$ cat config.mk
export PLATFORM = ihp-sg13g2
export DESIGN_NAME = input_conditioner_array_flat
export DESIGN_NICKNAME = d
export VERILOG_FILES = /design/src/rtl/input_conditioner_array_if.sv /design/src/rtl/input_conditioner_array.sv /design/src/flat_wrapper.sv
export SDC_FILE = /design/constraint.sdc
export NUM_CORES = 1
export LEC_CHECK = 0
export BUFFER_PORTS_ARGS = -buffer_cell sg13g2_buf_2
export CAP_MARGIN = 20
export CORE_ASPECT_RATIO = 1.4
export CORE_MARGIN = 24
export CORE_UTILIZATION = 30
export CTS_BUF_LIST = sg13g2_buf_2
export DETAILED_ROUTE_END_ITERATION = 12
export GPL_TIMING_DRIVEN = 0
export SYNTH_ARGS = -nofsm -noshare
export SYNTH_HDL_FRONTEND = slang
export SYNTH_SLANG_ARGS = --single-unit
$ cat constraint.sdc
create_clock -name clk -period 1.8 [get_ports clk]
set_input_delay 0.09 -clock clk [delete_from_list [all_inputs] [get_ports clk]]
set_output_delay 0.09 -clock clk [all_outputs]
set_load 0.03 [all_outputs]
$ cat src/rtl/input_conditioner_array_if.sv
// ---------------------------------------------------------------------------
// input_conditioner_array_if
// Bundles the per-bank signals of input_conditioner_array.
//   noisysignal  [CHANNELS] raw asynchronous inputs (driven by master)
//   conditioned  [CHANNELS] debounced, synchronised level per channel
//   positiveedge [CHANNELS] 1-cycle pulse on a 0->1 conditioned update
//   negativeedge [CHANNELS] 1-cycle pulse on a 1->0 conditioned update
//   anyedge                 OR of all edge pulses of the cycle
// master: the side that drives the raw inputs; slave: the conditioner.
// ---------------------------------------------------------------------------
interface input_conditioner_array_if #(
   parameter int unsigned CHANNELS = 4
);
   logic [CHANNELS-1:0] noisysignal;
   logic [CHANNELS-1:0] conditioned;
   logic [CHANNELS-1:0] positiveedge;
   logic [CHANNELS-1:0] negativeedge;
   logic                anyedge;

   modport master (
      output noisysignal,
      input  conditioned,
      input  positiveedge,
      input  negativeedge,
      input  anyedge
   );

   modport slave (
      input  noisysignal,
      output conditioned,
      output positiveedge,
      output negativeedge,
      output anyedge
   );
endinterface

$ cat src/rtl/input_conditioner_array.sv
// ---------------------------------------------------------------------------
// input_conditioner_array
// Multi-channel input conditioner: each channel is optionally inverted,
// synchronised through SYNC_STAGES flops, debounced by a counter that must
// see WAITTIME consecutive differing samples, and produces registered
// single-cycle rising/falling edge pulses.
// Ports:
//   clk    sole clock, rising edge
//   rst_n  synchronous active-low reset
//   bus    input_conditioner_array_if.slave
//          (noisysignal in; conditioned, positiveedge, negativeedge,
//           anyedge out -- all outputs registered)
// ---------------------------------------------------------------------------
module input_conditioner_array #(
   parameter int unsigned         CHANNELS      = 4,
   parameter int unsigned         SYNC_STAGES   = 2,
   parameter int unsigned         WAITTIME      = 3,
   parameter int unsigned         COUNTER_WIDTH = 3,
   parameter logic [CHANNELS-1:0] INVERT_MASK   = '0,
   parameter logic [CHANNELS-1:0] RESET_VALUE   = '0
) (
   input logic                       clk,
   input logic                       rst_n,
   input_conditioner_array_if.slave  bus
);

   localparam logic [COUNTER_WIDTH-1:0] LAST_COUNT = COUNTER_WIDTH'(WAITTIME - 1);

   // STABLE: synchronised sample equals the conditioned level.
   // PENDING: they differ and the counter is qualifying the new level.
   typedef enum logic {
      STABLE  = 1'b0,
      PENDING = 1'b1
   } deb_state_e;

   logic [CHANNELS-1:0]      sync_q [SYNC_STAGES];
   logic [CHANNELS-1:0]      s;
   logic [CHANNELS-1:0]      cond_q, cond_d;
   logic [CHANNELS-1:0]      pos_q, pos_d;
   logic [CHANNELS-1:0]      neg_q, neg_d;
   logic                     any_q;
   logic [COUNTER_WIDTH-1:0] count_q [CHANNELS];
   logic [COUNTER_WIDTH-1:0] count_d [CHANNELS];
   deb_state_e               state   [CHANNELS];

   // Synchroniser chain, all channels in parallel. Inversion happens before
   // the first flop so active-low inputs look active-high everywhere after.
   // NOTE: state registers use non-blocking assignments so every flop samples
   // pre-edge values and the chain shifts by exactly one stage per clock.
   always_ff @(posedge clk) begin
      if (!rst_n) begin
         for (int k = 0; k < SYNC_STAGES; k++) sync_q[k] <= RESET_VALUE;
      end else begin
         sync_q[0] <= bus.noisysignal ^ INVERT_MASK;
         for (int k = 1; k < SYNC_STAGES; k++) sync_q[k] <= sync_q[k-1];
      end
   end

   assign s = sync_q[SYNC_STAGES-1];

   // Debounce next-state and edge-pulse decode.
   // NOTE: every output of this block gets a default before any branch, so no
   // path leaves a value unassigned and no latch is inferred.
   always_comb begin
      cond_d = cond_q;
      pos_d  = '0;
      neg_d  = '0;
      for (int i = 0; i < CHANNELS; i++) begin
         count_d[i] = '0;
         state[i]   = (s[i] == cond_q[i]) ? STABLE : PENDING;
         unique case (state[i])
            STABLE: count_d[i] = '0;
            PENDING: begin
               if (count_q[i] == LAST_COUNT) begin
                  // Level qualified: accept it and fire the matching pulse.
                  cond_d[i] = s[i];
                  pos_d[i]  = s[i];
                  neg_d[i]  = ~s[i];
               end else begin
                  count_d[i] = count_q[i] + 1'b1;
               end
            end
            default: count_d[i] = '0;
         endcase
      end
   end

   // Conditioned level, counters and pulses share one register stage so the
   // pulses coincide with the first cycle the new level is visible.
   // NOTE: the counter array is small and feeds control decisions, so it is
   // reset like any other state rather than left to power-up values.
   always_ff @(posedge clk) begin
      if (!rst_n) begin
         cond_q <= RESET_VALUE;
         pos_q  <= '0;
         neg_q  <= '0;
         any_q  <= 1'b0;
         for (int i = 0; i < CHANNELS; i++) count_q[i] <= '0;
      end else begin
         cond_q <= cond_d;
         pos_q  <= pos_d;
         neg_q  <= neg_d;
         any_q  <= |(pos_d | neg_d);
         for (int i = 0; i < CHANNELS; i++) count_q[i] <= count_d[i];
      end
   end

   assign bus.conditioned  = cond_q;
   assign bus.positiveedge = pos_q;
   assign bus.negativeedge = neg_q;
   assign bus.anyedge      = any_q;

endmodule

$ cat src/flat_wrapper.sv
// flat-port wrapper written by rule: the top's interface ports become plain ports
module input_conditioner_array_flat 
#(
   parameter int unsigned         CHANNELS      = 4,
   parameter int unsigned         SYNC_STAGES   = 2,
   parameter int unsigned         WAITTIME      = 3,
   parameter int unsigned         COUNTER_WIDTH = 3,
   parameter logic [CHANNELS-1:0] INVERT_MASK   = '0,
   parameter logic [CHANNELS-1:0] RESET_VALUE   = '0
)
  (clk, rst_n, bus_noisysignal, bus_conditioned, bus_positiveedge, bus_negativeedge, bus_anyedge);
  input_conditioner_array_if #(.CHANNELS(CHANNELS)) bus_i ();
  input logic clk;
  input logic rst_n;
  input wire logic [$bits(bus_i.noisysignal)-1:0] bus_noisysignal;
  output wire logic [$bits(bus_i.conditioned)-1:0] bus_conditioned;
  output wire logic [$bits(bus_i.positiveedge)-1:0] bus_positiveedge;
  output wire logic [$bits(bus_i.negativeedge)-1:0] bus_negativeedge;
  output wire logic [$bits(bus_i.anyedge)-1:0] bus_anyedge;
  assign bus_i.noisysignal = bus_noisysignal;
  assign bus_conditioned = bus_i.conditioned;
  assign bus_positiveedge = bus_i.positiveedge;
  assign bus_negativeedge = bus_i.negativeedge;
  assign bus_anyedge = bus_i.anyedge;
  input_conditioner_array #(.CHANNELS(CHANNELS), .SYNC_STAGES(SYNC_STAGES), .WAITTIME(WAITTIME), .COUNTER_WIDTH(COUNTER_WIDTH), .INVERT_MASK(INVERT_MASK), .RESET_VALUE(RESET_VALUE)) u_core (.clk(clk), .rst_n(rst_n), .bus(bus_i));
endmodule
==> results by group, run 1 <==
STA
  – Final period util: 0.4695
  – Slew Limit Headroom: 0.9401
  – Max-fanout violation count: 0
  – Final TNS setup: 0 ns
  – Fin worst setup slack: 0.9549 ns
  – Minimum clock period: 0.8451 ns
  – Setup-failing EPs final: 0
  – Unrepaired setup endpoints after global routing: false
  – Final Skew: 0.004763 ns
  – Peak Freq: 1183 MHz
  – Final Slew Violations: 0
  – Hold Violations, Final: 0
  – Worst-Margin Slew: 0.1503 ns

Route
  – ANT nets after route: 0
  – Metal4 WL: 49 microns
  – DRC: 0
  – Detailed-routing wirelength on Metal2: 1.868 mm
  – DRT iter0 DRCs: 31
  – Post-DR vias/cell: 4.545
  – DR WL/cell: 17.87 microns
  – Routed WL: 3.414 mm
  – Metal3 WL: 1.497 mm
  – First drt pass iteration count: 4
  – Vias: 868

Die
  – IO Pins: 19
  – Rows: 27
  – Die width: 124.9 microns
  – Die area: 19450 sq um
  – Area of the core: 7838 sq um
  – Die height: 155.7 microns
  – Initial cell density of the core: 0.3171
  – Tap Count: 0

CTS
  – H-tree Lvls: 3
  – Setup repair bufs after CTS: 0
  – CTS tree: done
  – Clock transition at path regs: 0.05 ns
  – CTS Buffer Depth: 2
  – CTS buffer count: 9
  – CTS-repair resized insts: 0
  – Worst skew pair latency: 0.24 ns
  – Clock sinks: 33
  – CTS root buf: buf_2

Synth
  – Post-synth top cells: dfrbpq_1 (33), nand2_1 (14), nor3_1 (12), nor2_1 (11), inv_1 (9)
  – Most common cell in the netlist: dfrbpq_1
  – Sequential fraction of the synthesis area: 0.6504
  – Synth Warn #: 1
  – Mapped Area: 2486 sq um
  – Top cell type's share of synthesized area: 0.6504
  – Largest family of logic cells by synthesized area: simple AND/OR/NAND/NOR gates
  – Mean Syn Cell Area: 20.54 sq um
  – Area leader, netlist: dfrbpq_1
  – Mux contribution to synthesized area: 0.04599
  – Ys flop type: dfrbpq_1
  – Register bit count reported by yosys: 33
  – XOR/XNOR Fraction of Synth Area: 0.04672
  – Gate Count Post-Synth: 121
  – Compound-Gate Fraction of Synth Area: 0.01968
  – Simple-Gate Fraction of Synth Area: 0.2029
  – Post-synth cell types: 17
  – Synth top area cells: dfrbpq_1 (65%), xor2_1 (4.7%), nor3_1 (4.4%)

Worst hold path
  – Hold WC Path Type: input pin to flop

Setup path
  – Slowest CP cell: dfrbpq_1
  – Most common cell on crit path: nor2b_2
  – Worst EP required: 1.92 ns
  – Critical path class: flop to flop
  – Worst-path cell chain: nor2b_2, nor2b_2, mux2_2, nor2_1
  – Arrival time at the worst endpoint: 0.97 ns
  – CP max FO: 4
  – Crit. End Element: flop
  – CP max stage delay: 0.22 ns
  – CP Launch Type: flop

Flow run
  – Max Cap Viol: 0

Cells and area
  – Layout net count: 192
  – Share of layout cells above drive strength 1: 0.2042
  – Syn-to-layout area delta: 23.28%
  – Inserted Diodes: 0
  – # fillers: 499

Global route
  – Vias in the first global route: 915
  – GRT Residual Overflow: 0
  – Overall Global Routing Usage: 0.02731
  – Number of antenna violations at the first check in global routing: 0
  – Largest net degree at the start of global routing: 9
  – Global-route wire length before repair: 5.508 mm

Place
  – Pre-CTS setup slack: 0.9525 ns
  – Final Wtd Congestion: 0.4979
  – Post-DP HPWL: 2.611 mm
  – Number of port buffers: 17

Pwr
  – Leak: 307.3 nW
  – Pwr dens: 429.0 nW/um^2
  – Peak VDD IR: 3.280 mV

Run status
  – Status: finished, final reports clean
-- cell type report --
class                      count  area (sq um)  share of cell area
tie                           33         239.5             0.07815
inverter                       9         48.99             0.01599
clock buffer                   9         81.65             0.02664
clock inverter                 7         38.10             0.01243
buffer                         2         29.03            0.009473
timing repair buffer          22         226.8             0.07401
multi-input combinational     76         783.8              0.2558
sequential                    33          1617              0.5275
-- through the flow --
stage	power (mW)	hold slack, ns	instances	util	area (sq um)
global route	1.360	0.01829	191	0.3910	3065
finish	1.315	0.04293	191	0.3910	3065
floorplan	1.038	0.1813	153	-	2718
global placement	1.044	0.2468	170	0.3664	2872
CTS	1.329	0.03267	191	0.3910	3065
detailed placement	1.045	0.2475	171	0.3674	2879
-- what timing repair did --
action | CTS | global route
hold buffers | 4 | 0
endpoints found under the setup margin | 0 | 0
hold endpoints to repair | 4 | 0
-- routing by layer --
metal | global-route usage | vias up | part of all wire
Metal1 | - | 513 | -
Metal2 | 0.06740 | 342 | 0.55
Metal5 | 0 | - | 0
Metal3 | 0.04449 | 13 | 0.44
Metal4 | 0 | 0 | 0.014
-- worst max-delay path, delay by kind of cell, from the launching register on --
family        cells  cell delay [ns]
simple gates      3             0.32
flops             1             0.22
mux               1             0.19
-- kinds of logic (layout without fill, tap and decap cells) --
group	count (synthesis)	in the layout
AND/OR/NAND/NOR	57	57
other	1	33
flip-flops	33	33
multiplexers	6	6
AO/OA/AOI/OAI	5	5
buffers and inverters	11	49
XOR/XNOR	8	8
-- sequential cells by signal (all words and copies together), names as in the netlist --
register                 cells
u_core.bus.anyedge           1
u_core.bus.conditioned       4
u_core.bus.negativeedge      4
u_core.bus.positiveedge      4
u_core.count_q              12
u_core.sync_q                8
-- placed cells by master (no fill, tap or decap) --
cell type / instances
tiehi: 33
dfrbpq_1: 33
mux2_1: 3
mux2_2: 3
a22oi_1: 2
dlygate4sd3_1: 4
buf_1: 1
buf_2: 26
inv_1: 16
nor2b_2: 8
nand3b_1: 1
nor2b_1: 2
nor2_1: 11
buf_4: 2
nand2_1: 14
nand2b_1: 1
a21oi_1: 3
nor3_1: 12
and2_1: 8
xor2_1: 8
-- path summary, 6_finish.rpt --
kind / startpoint / to / slack [ns] / depth (start not counted)
max: u_core.count_q[2][1]$_SDFF_PP0_ / u_core.bus.conditioned[2]$_SDFFE_PN0P_ / 0.95 / 4
min: rst_n / u_core.bus.negativeedge[2]$_SDFF_PN0_ / 0.04 / 3
max reg2reg: u_core.count_q[2][1]$_SDFF_PP0_ / u_core.bus.conditioned[2]$_SDFFE_PN0P_ / 0.95 / 4
min reg2reg: u_core.sync_q[0][0]$_SDFF_PN0_ / u_core.sync_q[0][4]$_SDFF_PN0_ / 0.27 / 1
-- report_power, final --
group	total, mW	switching, mW	internal (mW)
Clock	0.280	0.170	0.110
Sequential	1.00	0.00430	0.997
Combinational	0.0338	0.0179	0.0158
No activity file was read; power rests on OpenSTA's default activity.
==> run 2: changes to the inputs <==
==> constraint.sdc (replaced) <==
create_clock -name clk -period 0.8 [get_ports clk]
set_input_delay 0.04 -clock clk [delete_from_list [all_inputs] [get_ports clk]]
set_output_delay 0.04 -clock clk [all_outputs]
set_load 0.03 [all_outputs]
==> results by group, run 2 (synthesis gave the netlist of run 1 again) <==
STA
  – Final Skew: 0.005757 ns (+0.0009937 ns)
  – Max-fanout violation count: 0 (unchanged)
  – Final Slew Violations: 0 (unchanged)
  – Fin worst setup slack: -0.003387 ns (-0.9583 ns)
  – Slew Limit Headroom: 0.9369 (-0.003125)
  – Setup-failing EPs final: 1 (+1)
  – Hold Violations, Final: 0 (unchanged)
  – Final period util: 1.004 (+0.5347)
  – Worst-Margin Slew: 0.1581 ns (+0.007836 ns)
  – Peak Freq: 1245 MHz (+5.2%)
  – Unrepaired setup endpoints after global routing: true
  – Minimum clock period: 0.8034 ns (-0.04173 ns)

Cells and area
  – Util after Layout: 0.4104 (+0.01944)
  – Layout net count: 202 (+5.2%)
  – Commonest non-fill, non-tap cell in the layout: tiehi
  – Inserted Diodes: 0 (unchanged)
  – Final instance area: 3217 sq um (+5.0%)
  – Share of layout cells above drive strength 1: 0.2587 (+0.05452)
  – Syn-to-layout area delta: 29.42%
  – Top flop regs: u_core.count_q: 12 flops, u_core.sync_q: 8 flops
  – Reg with most FFs: u_core.count_q
  – Most frequent cells in the layout: tiehi (33), dfrbpq_1 (28), buf_2 (26), inv_1 (16), nand2_1 (13)
  – Max reg flops: 12 (unchanged)

Route
  – Routed WL: 3.730 mm (+9.3%)
  – Vias: 894 (+3.0%)
  – DRC: 0 (unchanged)
  – Post-DR vias/cell: 4.448 (-2.1%)
  – DR WL/cell: 18.56 microns (+3.8%)
  – ANT nets after route: 0 (unchanged)
  – DRT iter0 DRCs: 43 (+39%)
  – First drt pass iteration count: 4 (unchanged)

Die
  – Initial cell density of the core: 0.3171 (unchanged)
  – Tap Count: 0 (unchanged)
  – Die height: 155.7 microns (unchanged)
  – Die width: 124.9 microns (unchanged)
  – IO Pins: 19 (unchanged)
  – Area of the core: 7838 sq um (unchanged)
  – Rows: 27 (unchanged)
  – Die area: 19450 sq um (unchanged)

Global route
  – Largest net degree at the start of global routing: 9 (unchanged)
  – Number of antenna violations at the first check in global routing: 0 (unchanged)
  – GRT busiest layer: Metal2
  – GRT Residual Overflow: 0 (unchanged)
  – Overall Global Routing Usage: 0.02882 (+0.001511)
  – Global-route wire length before repair: 5.846 mm (+6.1%)
  – Vias in the first global route: 948 (+3.6%)
  – Metal2 Resource Use GR: 0.07222 (+0.004815)
  – Metal3 GRT Util: 0.04613 (+0.001641)
  – Metal4 usage in global routing: 0 (unchanged)

CTS
  – H-tree Lvls: 3 (unchanged)
  – CTS Buffer Depth: 2 (unchanged)
  – CTS tree: done
  – CTS root buf: buf_2
  – Clock sinks: 33 (unchanged)
  – Clock transition at path regs: 0.06 ns (about the same)
  – Worst skew pair latency: 0.24 ns (about the same)
  – CTS buffer count: 9 (unchanged)

Setup path
  – Worst-path cell chain: nor2b_2, nor2b_2, mux2_2, nor2_2
  – Slowest CP cell: dfrbpq_2
  – Worst EP required: 0.92 ns (-1.00 ns)
  – CP max stage delay: 0.20 ns (-0.02 ns)
  – CP max FO: 3 (-1)
  – Critical path class: flop to flop
  – Crit. End Element: flop
  – Most common cell on crit path: nor2b_2
  – CP Launch Type: flop
  – Arrival time at the worst endpoint: 0.93 ns (-0.04 ns)

Worst hold path
  – Hold WC Path Type: input pin to flop

Place
  – Post-DP HPWL: 2.611 mm (unchanged)
  – Number of port buffers: 17 (unchanged)
  – Cell Area, Placed: 2879 sq um (unchanged)
  – Final Wtd Congestion: 0.4979 (unchanged)

Pwr
  – Pwr dens: 927.2 nW/um^2 (+120%)
  – Peak VDD IR: 7.650 mV (+130%)
  – Leak: 298.8 nW (-2.8%)

Flow run
  – Max Cap Viol: 0 (unchanged)

Run status
  – Failing checks: negative setup slack
  – Status: finished, violations left
-- run 2: power by group --
part / switching [mW] / internal, mW
logic: 0.0448 / 0.0440
registers: 0.00969 / 2.24
clock network: 0.394 / 0.247
total: 0.448 / 2.53
-- run 2: path summary, 6_finish.rpt --
check / startpoint / end / slack, ns / cells past startpoint
worst max-delay path: u_core.count_q[3][1]$_SDFF_PP0_ / u_core.bus.conditioned[3]$_SDFFE_PN0P_ / -0.003 / 4
worst min-delay path: rst_n / u_core.sync_q[0][7]$_SDFF_PN0_ / 0.03 / 3
worst max register to register: u_core.count_q[3][1]$_SDFF_PP0_ / u_core.bus.conditioned[3]$_SDFFE_PN0P_ / -0.003 / 4
worst min register to register: u_core.sync_q[0][0]$_SDFF_PN0_ / u_core.sync_q[0][4]$_SDFF_PN0_ / 0.26 / 1
-- run 2: repair_timing --
| action | in CTS | in global routing |
|---|---|---|
| setup endpoints to repair | 11 | 12 |
| resized for setup | 5 | 8 |
| hold buffers | 7 | 0 |
| setup buffers | 6 | 1 |
| hold endpoints to repair | 9 | 0 |
| pin swaps | 0 | 1 |
-- run 2: cell type report --
class | instances | area [sq um]
Tie cell | 33 | 239.5
Timing Repair Buffer | 32 | 326.6
Buffer | 2 | 29.03
Clock buffer | 9 | 81.65
Sequential cell | 33 | 1626
Fill cell | 495 | 4621
Multi-Input combinational cell | 76 | 827.4
Clock inverter | 7 | 38.10
Inverter | 9 | 48.99
-- run 2: layer usage --
metal	up-vias	routed length (microns)
Metal1	534	-
Metal3	7	1569
Metal4	0	28
Metal5	-	0
Metal2	353	2132
-- run 2: metrics by stage --
| stage | power [mW] | hold WS [ns] | setup TNS, ns | cells | setup slack (ns) |
|---|---|---|---|---|---|
| 2_1_floorplan | 2.335 | 0.1313 | 0 | 153 | 0.03721 |
| 3_3_place_gp | 2.350 | 0.1968 | -0.04424 | 170 | -0.02004 |
| 3_5_place_dp | 2.352 | 0.1975 | -0.1394 | 171 | -0.03398 |
| 4_1_cts | 3.002 | 0.02303 | -0.002799 | 200 | -0.002799 |
| 5_1_grt | 3.080 | 0.007439 | -0.3775 | 201 | -0.04513 |
| 6_report | 2.983 | 0.03290 | -0.003387 | 201 | -0.003387 |
-- run 2: critical path, delay by kind of cell, from the launching register on --
kind	cells	cell delay (ns)
flip-flops	1	0.20
multiplexers	1	0.20
AND/OR/NAND/NOR	3	0.30
==> run 3: changes to the inputs <==
--- a/config.mk
+++ b/config.mk
@@ -13,6 +13,7 @@
 export CTS_BUF_LIST = sg13g2_buf_2
 export DETAILED_ROUTE_END_ITERATION = 12
 export GPL_TIMING_DRIVEN = 0
+export RECOVER_POWER = 50
 export SYNTH_ARGS = -nofsm -noshare
 export SYNTH_HDL_FRONTEND = slang
 export SYNTH_SLANG_ARGS = --single-unit
==> results by group, run 3 (synthesis gave the netlist of run 1 again) <==
STA
  – Setup-failing EPs final: 1 (unchanged)
  – Final TNS setup: -0.003371 ns (+0.00001616 ns)
  – Max-fanout violation count: 0 (unchanged)
  – Hold Violations, Final: 0 (unchanged)
  – Fin worst setup slack: -0.003371 ns (+0.00001616 ns)
  – Slew Limit Headroom: 0.9369 (unchanged)
  – Final period util: 1.004 (about the same)
  – Worst-Margin Slew: 0.1581 ns (unchanged)
  – Unrepaired setup endpoints after global routing: true
  – Minimum clock period: 0.8034 ns (-0.00001616 ns)
  – Hold Slack: 0.03327 ns (+0.0003682 ns)
  – Final Slew Violations: 0 (unchanged)
  – Peak Freq: 1245 MHz (about the same)
  – Final Skew: 0.006554 ns (+0.0007966 ns)

Cells and area
  – Syn-to-layout area delta: 28.76%
  – Max reg flops: 12 (unchanged)
  – Commonest non-fill, non-tap cell in the layout: tiehi
  – Inserted Diodes: 0 (unchanged)
  – Most frequent cells in the layout: tiehi (33), dfrbpq_1 (28), buf_2 (17), buf_1 (17), inv_1 (16)
  – Final instance area: 3201 sq um (-0.51%)
  – Reg with most FFs: u_core.count_q
  – Share of layout cells above drive strength 1: 0.2139 (-0.04478)
  – Top flop regs: u_core.count_q: 12 flops, u_core.sync_q: 8 flops
  – Layout net count: 202 (unchanged)

Route
  – Metal3 WL: 1.564 mm (-0.32%)
  – Routed WL: 3.715 mm (-0.40%)
  – DRC: 0 (unchanged)
  – DRT iter0 DRCs: 41 (-4.7%)
  – Post-DR vias/cell: 4.493 (+1.0%)
  – DR WL/cell: 18.48 microns (-0.40%)
  – Metal4 WL: 41 microns (+46%)
  – First drt pass iteration count: 4 (unchanged)
  – ANT nets after route: 0 (unchanged)
  – Detailed-routing wirelength on Metal2: 2.109 mm (-1.1%)
  – Vias: 903 (+1.0%)

CTS
  – H-tree Lvls: 3 (unchanged)
  – Clock sinks: 33 (unchanged)
  – CTS Buffer Depth: 2 (unchanged)
  – Worst skew pair latency: 0.24 ns (about the same)
  – CTS root buf: buf_2
  – CTS buffer count: 9 (unchanged)
  – CTS tree: done
  – Clock transition at path regs: 0.06 ns (about the same)

Setup path
  – Crit path max-delay family: simple AND/OR/NAND/NOR gates
  – CP max stage delay: 0.20 ns (about the same)
  – Worst-path cell chain: nor2b_2, nor2b_2, mux2_2, nor2_2
  – CP Launch Type: flop
  – Most common cell on crit path: nor2b_2
  – Critical path class: flop to flop
  – Worst path bufs/invs: 0 (unchanged)
  – Arrival time at the worst endpoint: 0.93 ns (about the same)
  – CP max FO: 3 (unchanged)
  – Worst EP required: 0.92 ns (about the same)
  – Slowest CP cell: dfrbpq_2
  – Crit. End Element: flop

Global route
  – Global-route wire length before repair: 5.846 mm (unchanged)
  – Largest net degree at the start of global routing: 9 (unchanged)
  – GRT Residual Overflow: 0 (unchanged)
  – Number of antenna violations at the first check in global routing: 0 (unchanged)
  – Overall Global Routing Usage: 0.02882 (unchanged)
  – Vias in the first global route: 948 (unchanged)

Place
  – Final Wtd Congestion: 0.4979 (unchanged)
  – Cell Area, Placed: 2879 sq um (unchanged)
  – Number of port buffers: 17 (unchanged)
  – Post-DP HPWL: 2.611 mm (unchanged)

Die
  – Rows: 27 (unchanged)
  – Tap Count: 0 (unchanged)
  – Die width: 124.9 microns (unchanged)
  – Area of the core: 7838 sq um (unchanged)
  – Die height: 155.7 microns (unchanged)
  – IO Pins: 19 (unchanged)
  – Initial cell density of the core: 0.3171 (unchanged)
  – Die area: 19450 sq um (unchanged)

Pwr
  – Sw Pwr: 0.4487 mW (about the same)
  – Combinational cell fraction of total power: 0.030 (about the same)
  – Internal Power: 2.534 mW (about the same)
  – Switching Fraction: 0.1504 (about the same)
  – Clock network power share: 0.215 (about the same)
  – Leak: 298.8 nW (about the same)
  – PnR Total Power: 2.983 mW (about the same)
  – Peak VDD IR: 7.649 mV (about the same)
  – Fraction of power consumed by sequential logic: 0.755 (about the same)
  – Pwr dens: 932.1 nW/um^2 (+0.52%)

Flow run
  – Max Cap Viol: 0 (unchanged)

Worst hold path
  – Hold WC Path Type: input pin to flop

Run status
  – Failing checks: negative setup slack
  – Status: finished, violations left
## run 3: cell count changes in the layout (fill, tap and decap cells not counted)
cell   delta
buf_1     +9
buf_2     -9
## run 3: layout make-up
type	instances	area, sq um
fill	496	4638
multi-input combinational	76	827.4
inverter	9	48.99
buffer	2	29.03
clock buffer	9	81.65
tie	33	239.5
clock inverter	7	38.10
timing repair buffer	32	310.3
sequential	33	1626
## run 3: layer usage
metal / global-route usage / share of wire / vias up
Metal1: - / - / 534
Metal2: 0.07222 / 0.57 / 358
Metal3: 0.04613 / 0.42 / 11
Metal4: 0 / 0.011 / 0
Metal5: 0 / 0 / -
## run 3: worst paths after layout
kind                                                       from                                endpoint  slack (ns)  cells after the start
worst min register to register   u_core.sync_q[0][0]$_SDFF_PN0_          u_core.sync_q[0][4]$_SDFF_PN0_        0.26                      1
worst max-delay path            u_core.count_q[3][1]$_SDFF_PP0_  u_core.bus.conditioned[3]$_SDFFE_PN0P_      -0.003                      4
worst min-delay path                                      rst_n          u_core.sync_q[0][7]$_SDFF_PN0_        0.03                      3
worst max register to register  u_core.count_q[3][1]$_SDFF_PP0_  u_core.bus.conditioned[3]$_SDFFE_PN0P_      -0.003                      4
## run 3: per-stage QoR
step | util | instances | setup WS [ns]
final | 0.4083 | 201 | -0.003371
after global placement | 0.3664 | 170 | -0.02004
after detailed placement | 0.3674 | 171 | -0.03398
after global routing | 0.4083 | 201 | -0.04513
after floorplan | - | 153 | 0.03721
after CTS | 0.4042 | 200 | -0.002799
## run 3: tightest hold or removal path: cells and delay by family
family	cells	cell delay, ns
buffers and inverters	2	0.15
AND/OR/NAND/NOR	1	0.06
## run 3: timing repair
action / CTS / global route
setup buffers: 6 / 1
setup endpoints to repair: 11 / 12
hold endpoints to repair: 9 / 0
pin swaps: 0 / 1
cloned: 0 / 0
hold buffers: 7 / 0
gates resized for setup: 5 / 8
## run 3: power by group through the flow
stage / logic, mW / registers (mW) / clock network, mW
floorplan: 0.0480 / 2.29 / 0
global placement: 0.0617 / 2.29 / 0
detailed placement: 0.0634 / 2.29 / 0
CTS: 0.0860 / 2.25 / 0.665
global route: 0.0998 / 2.25 / 0.731
finish: 0.0888 / 2.25 / 0.642
